$ cat src/rtl/demux_pkg.sv
// rtl/demux_pkg.sv - shared sizes and state type for the 1-to-512 bit scatter block
package demux_pkg;

  localparam int N_SLOTS = 512;
  localparam int SEL_W   = 9;
  localparam int CNT_W   = SEL_W + 1;

  // Count value at which the frame is complete.
  localparam logic [CNT_W-1:0] FULL_COUNT = CNT_W'(N_SLOTS);

  typedef enum logic {
    FILL = 1'b0,
    HOLD = 1'b1
  } scatter_state_t;

endpackage

$ cat src/rtl/dec_onehot.sv
// rtl/dec_onehot.sv - enable-gated index to one-hot strobe decoder, mirror of the bit-select mux
module dec_onehot
  import demux_pkg::*;
(
  input  logic [SEL_W-1:0]   i_idx,
  input  logic               i_en,
  output logic [N_SLOTS-1:0] o_strobe
);

  // Exactly one strobe high when enabled, none otherwise.
  always_comb begin
    o_strobe = '0;
    if (i_en) begin
      o_strobe[i_idx] = 1'b1;
    end
  end

endmodule

$ cat src/rtl/demux512_scatter.sv
// rtl/demux512_scatter.sv - registered 1-to-512 bit demultiplexer assembling a frame from (slot, bit) beats
module demux512_scatter
  import demux_pkg::*;
(
  input  logic               clk,
  input  logic               rst_n,
  input  logic               i_in_valid,
  output logic               o_in_ready,
  input  logic [SEL_W-1:0]   i_in_sel,
  input  logic               i_in_bit,
  input  logic               i_in_last,
  output logic               o_out_valid,
  input  logic               i_out_ready,
  output logic [N_SLOTS-1:0] o_out_bits,
  output logic [N_SLOTS-1:0] o_out_written,
  output logic [CNT_W-1:0]   o_out_count
);

  scatter_state_t     r_state;
  logic [N_SLOTS-1:0] r_bits;
  logic [N_SLOTS-1:0] r_written;
  logic [CNT_W-1:0]   r_count;

  logic               w_accept;
  logic [N_SLOTS-1:0] w_strobe;
  logic               w_prev_written;
  logic [CNT_W-1:0]   w_count_next;
  logic               w_close;

  // Handshake flags come straight from the state register so neither depends on an input.
  assign o_in_ready  = (r_state == FILL);
  assign o_out_valid = (r_state == HOLD);

  assign w_accept = i_in_valid & (r_state == FILL);

  // Pre-write written flag of the addressed slot decides whether the slot is new this frame.
  assign w_prev_written = r_written[i_in_sel];
  assign w_count_next   = r_count + {{(CNT_W-1){1'b0}}, ~w_prev_written};
  assign w_close        = i_in_last | (w_count_next == FULL_COUNT);

  dec_onehot u_dec (
    .i_idx    (i_in_sel),
    .i_en     (w_accept),
    .o_strobe (w_strobe)
  );

  // Frame state machine: fill slots from beats, then hold the frame until it is taken.
  always_ff @(posedge clk or negedge rst_n) begin
    if (!rst_n) begin
      r_state   <= FILL;
      r_bits    <= '0;
      r_written <= '0;
      r_count   <= '0;
    end else begin
      case (r_state)
        FILL: begin
          if (w_accept) begin
            r_bits    <= (r_bits & ~w_strobe) | (w_strobe & {N_SLOTS{i_in_bit}});
            r_written <= r_written | w_strobe;
            r_count   <= w_count_next;
            if (w_close) begin
              r_state <= HOLD;
            end
          end
        end
        HOLD: begin
          if (i_out_ready) begin
            r_bits    <= '0;
            r_written <= '0;
            r_count   <= '0;
            r_state   <= FILL;
          end
        end
        default: begin
          r_state <= FILL;
        end
      endcase
    end
  end

  assign o_out_bits    = r_bits;
  assign o_out_written = r_written;
  assign o_out_count   = r_count;

endmodule

$ cat config.mk
export PLATFORM = ihp-sg13g2
export DESIGN_NAME = demux512_scatter
export DESIGN_NICKNAME = d
export VERILOG_FILES = /design/src/rtl/demux_pkg.sv /design/src/rtl/dec_onehot.sv /design/src/rtl/demux512_scatter.sv
export SDC_FILE = /design/constraint.sdc
export NUM_CORES = 2
export LEC_CHECK = 0
export BUFFER_PORTS_ARGS = -buffer_cell sg13g2_buf_2
export CAP_MARGIN = 20
export CELL_PAD_IN_SITES_DETAIL_PLACEMENT = 1
export CELL_PAD_IN_SITES_GLOBAL_PLACEMENT = 1
export CORE_MARGIN = 25
export CORE_UTILIZATION = 37
export DETAILED_ROUTE_END_ITERATION = 10
export PLACE_DENSITY = 0.7
export SYNTH_ARGS = -nofsm -noshare
export SYNTH_HDL_FRONTEND = slang
export SYNTH_HIERARCHICAL = 1
export SYNTH_SLANG_ARGS = --single-unit
export TNS_END_PERCENT = 50
$ cat constraint.sdc
create_clock -name clk -period 6 [get_ports clk]
set_input_delay 0.9 -clock clk [delete_from_list [all_inputs] [get_ports clk]]
set_output_delay 0.9 -clock clk [all_outputs]
set_load 0.01 [all_outputs]
==> flow_metrics.tcl <==
set metrics [dict create \
    antenna_found_initial 2 \
    p_leak_uw 8.40 \
    grt_start_max_net_pins 17 \
    p_int_uw 14100 \
    tapCellCount 0 \
    max_freq_mhz 261 \
    clkPwrFrac_pct 39.0 \
    io_pins 1051 \
    grt_pass1_wl_mm 469 \
    dr_wl_metal3_mm 180 \
    worstSetupPathType "input pin to register" \
    cts.repair.resized 0 \
    rsz0062_at_grt "no" \
    final-max-slew-violation-count 0 \
    ir_drop_mv 6.61 \
    setup-violations-final 0 \
    synth_fp_nets 5242 \
    gr-total-overflow 0 \
    status "complete, but fails checks" \
    hold_slack_ps 286 \
    dieHeight_um 545 \
    cts-root-buf "buf_16" \
    clk_pin_slew_worst_paths_ps 30 \
    port_buffers 1050 \
    firstDrtPassIters 5 \
    p_comb_share_pct 6.4 \
    violations "max-fanout violations" \
    die_w_um 545 \
    htreeDepth 5 \
    p_sw_uw 3110 \
    syn-cell-area_sq_um 90700 \
    clock_sinks 1035 \
    design.core.area_sq_um 243000 \
    vias 46900 \
    relSlewSlack_pct 54.2 \
    synth_ff_type "dfrbpq_1" \
    area_growth_pct 20.2 \
    drtAntennaViolNets 0 \
    cap_violations 0 \
    cts_buffers 179 \
    endpoint_kind "register" \
    drv_fanout 1 \
    critPathMaxFanout 8 \
    place_hpwl_mm 285 \
    totalWireLength_mm 349 \
    place.gp.congestion 0.637 \
    period_share_pct 63.9 \
    wl_metal2_mm 156 \
    ys_seq_area_share_pct 55.9 \
    clk_latency_ps 450 \
    tns_ps 0 \
    drc_errors 0 \
    cts_tree "done" \
    drt_iter0_drc 3254 \
    crit_arrival_ps 4140 \
    period_needed_ps 3830 \
    hp-class "register to register" \
    avgSynthCellArea_sq_um 17.3 \
    hold_viol 0 \
    clock_skew_ps 30.0 \
    grt_usage_pct 14.6 \
    yosys_warnings 4 \
    final_nets 6789 \
    start_kind "input pin" \
    ff_latch_area_sq_um 50700 \
    layout.cells.most_common "buf_2" \
    synth_seq_cells 1035 \
    power_density_nw_per_um2 158 \
    ys_types 35 \
    n_fill_cell 16400 \
    pwr-share-seq_pct 54.7 \
    p_sw_share_pct 18.1 \
    layout_common_cells "1,063 x buf_2, 1,035 x dfrbpq_1, 793 x buf_1, 631 x inv_1, 546 x nand3_1" \
    cts_setup_buffers 0 \
    synth_cells 5227 \
    final_layout_size_suffix_gt1_share_pct 19.5 \
    cp.required_ps 6310 \
    cts_buffer_depth 4 \
    wl_metal4_mm 11.4 \
    fp-row-count 130 \
    diodes 0 \
    die_area_sq_um 297000 \
    worst_pin_slew_ps 1150 \
    grt_pass1_vias 48000 \
    via_per_inst 6.93 \
    ctsHoldBuffers 0 \
    multi_input_area_sq_um 31200 \
    start_util_pct 37.3 \
    wire_per_inst_um 51.5 \
]
cell usage after synthesis (40+ instances only):
cell type / instances / area, sq um
a21oi_1: 260 / 2360
a22oi_1: 440 / 4770
buf_1: 302 / 2190
buf_2: 40 / 363
buf_4: 97 / 1410
buf_8: 47 / 1110
dfrbpq_1: 1035 / 50700
inv_1: 631 / 3430
mux2_1: 54 / 980
mux4_1: 121 / 4610
nand2_1: 476 / 3450
nand3_1: 546 / 4950
nor2_1: 497 / 3610
nor2_2: 54 / 588
o21ai_1: 484 / 4390
sequential cells by signal, summed over array words and instances (netlist names):
register       flops
o_out_count       10
o_out_valid        1
o_out_bits       512
o_out_written    512
final cells by class:
cell class,instances,area share (%)
Sequential cell,1035,46.5
Multi-Input combinational cell,3065,28.6
Timing Repair Buffer,1858,14.2
Clock buffer,182,7.57
Inverter,635,3.18
cells by family after synthesis:
family / synth area share, %
compound gates: 13.0
flops: 55.9
mux: 6.17
simple gates: 15.2
buf+inv: 9.72
power by group through the flow:
stage	combinational, uW	clock [uW]	sequential [uW]
6_report	1090	6690	9390
5_1_grt	1170	6910	9390
4_1_cts	1080	6660	9390
3_5_place_dp	1070	0	9470
3_3_place_gp	1060	0	9470
2_1_floorplan	608	0	9460
per-layer routing:
layer | vias up | share of wire [%] | GRT usage [%]
Metal4 | 56 | 3.3 | 0.497
Metal3 | 1438 | 52 | 27.2
Metal2 | 23600 | 45 | 30.7
Metal1 | 21800 | - | -
Metal5 | - | 0.28 | 0.0942
worst paths after layout:
path	startpoint	end	slack, ps	depth (start not counted)
hold / removal	o_out_bits[91]	o_out_bits[91]	290	2
setup / recovery	i_in_sel[2]	o_out_count[6]	2170	17
min in group asynchronous	rst_n	o_out_bits[337]	790	1
hold reg to reg	o_out_bits[91]	o_out_bits[91]	290	2
setup reg to reg	o_out_valid	o_out_bits[119]	2810	16
max in group asynchronous	rst_n	o_out_bits[192]	3450	8
per-stage QoR:
stage	instances	power (uW)	util (%)	setup WS (ps)	cell area (sq um)
2_1_floorplan	5227	10100	-	3400	90700
3_3_place_gp	6593	10500	41.5	1790	101000
3_5_place_dp	6593	10500	41.5	1730	101000
4_1_cts	6775	17100	44.9	2270	109000
5_1_grt	6775	17500	44.9	2050	109000
6_report	6775	17200	44.9	2170	109000
critical path: stages:
cell and delay (ps):
buf_2 180, buf_1 290, buf_1 250, buf_1 190, buf_1 240, buf_1 300, buf_1 280, mux4_1 200
a22oi_1 90, a21oi_1 130, a22oi_1 130, and3_1 190, nor4_1 90, nor2_2 110, buf_1 190, nand4_1 200
mux2_1 170
Power figures use the tool's default switching activity.
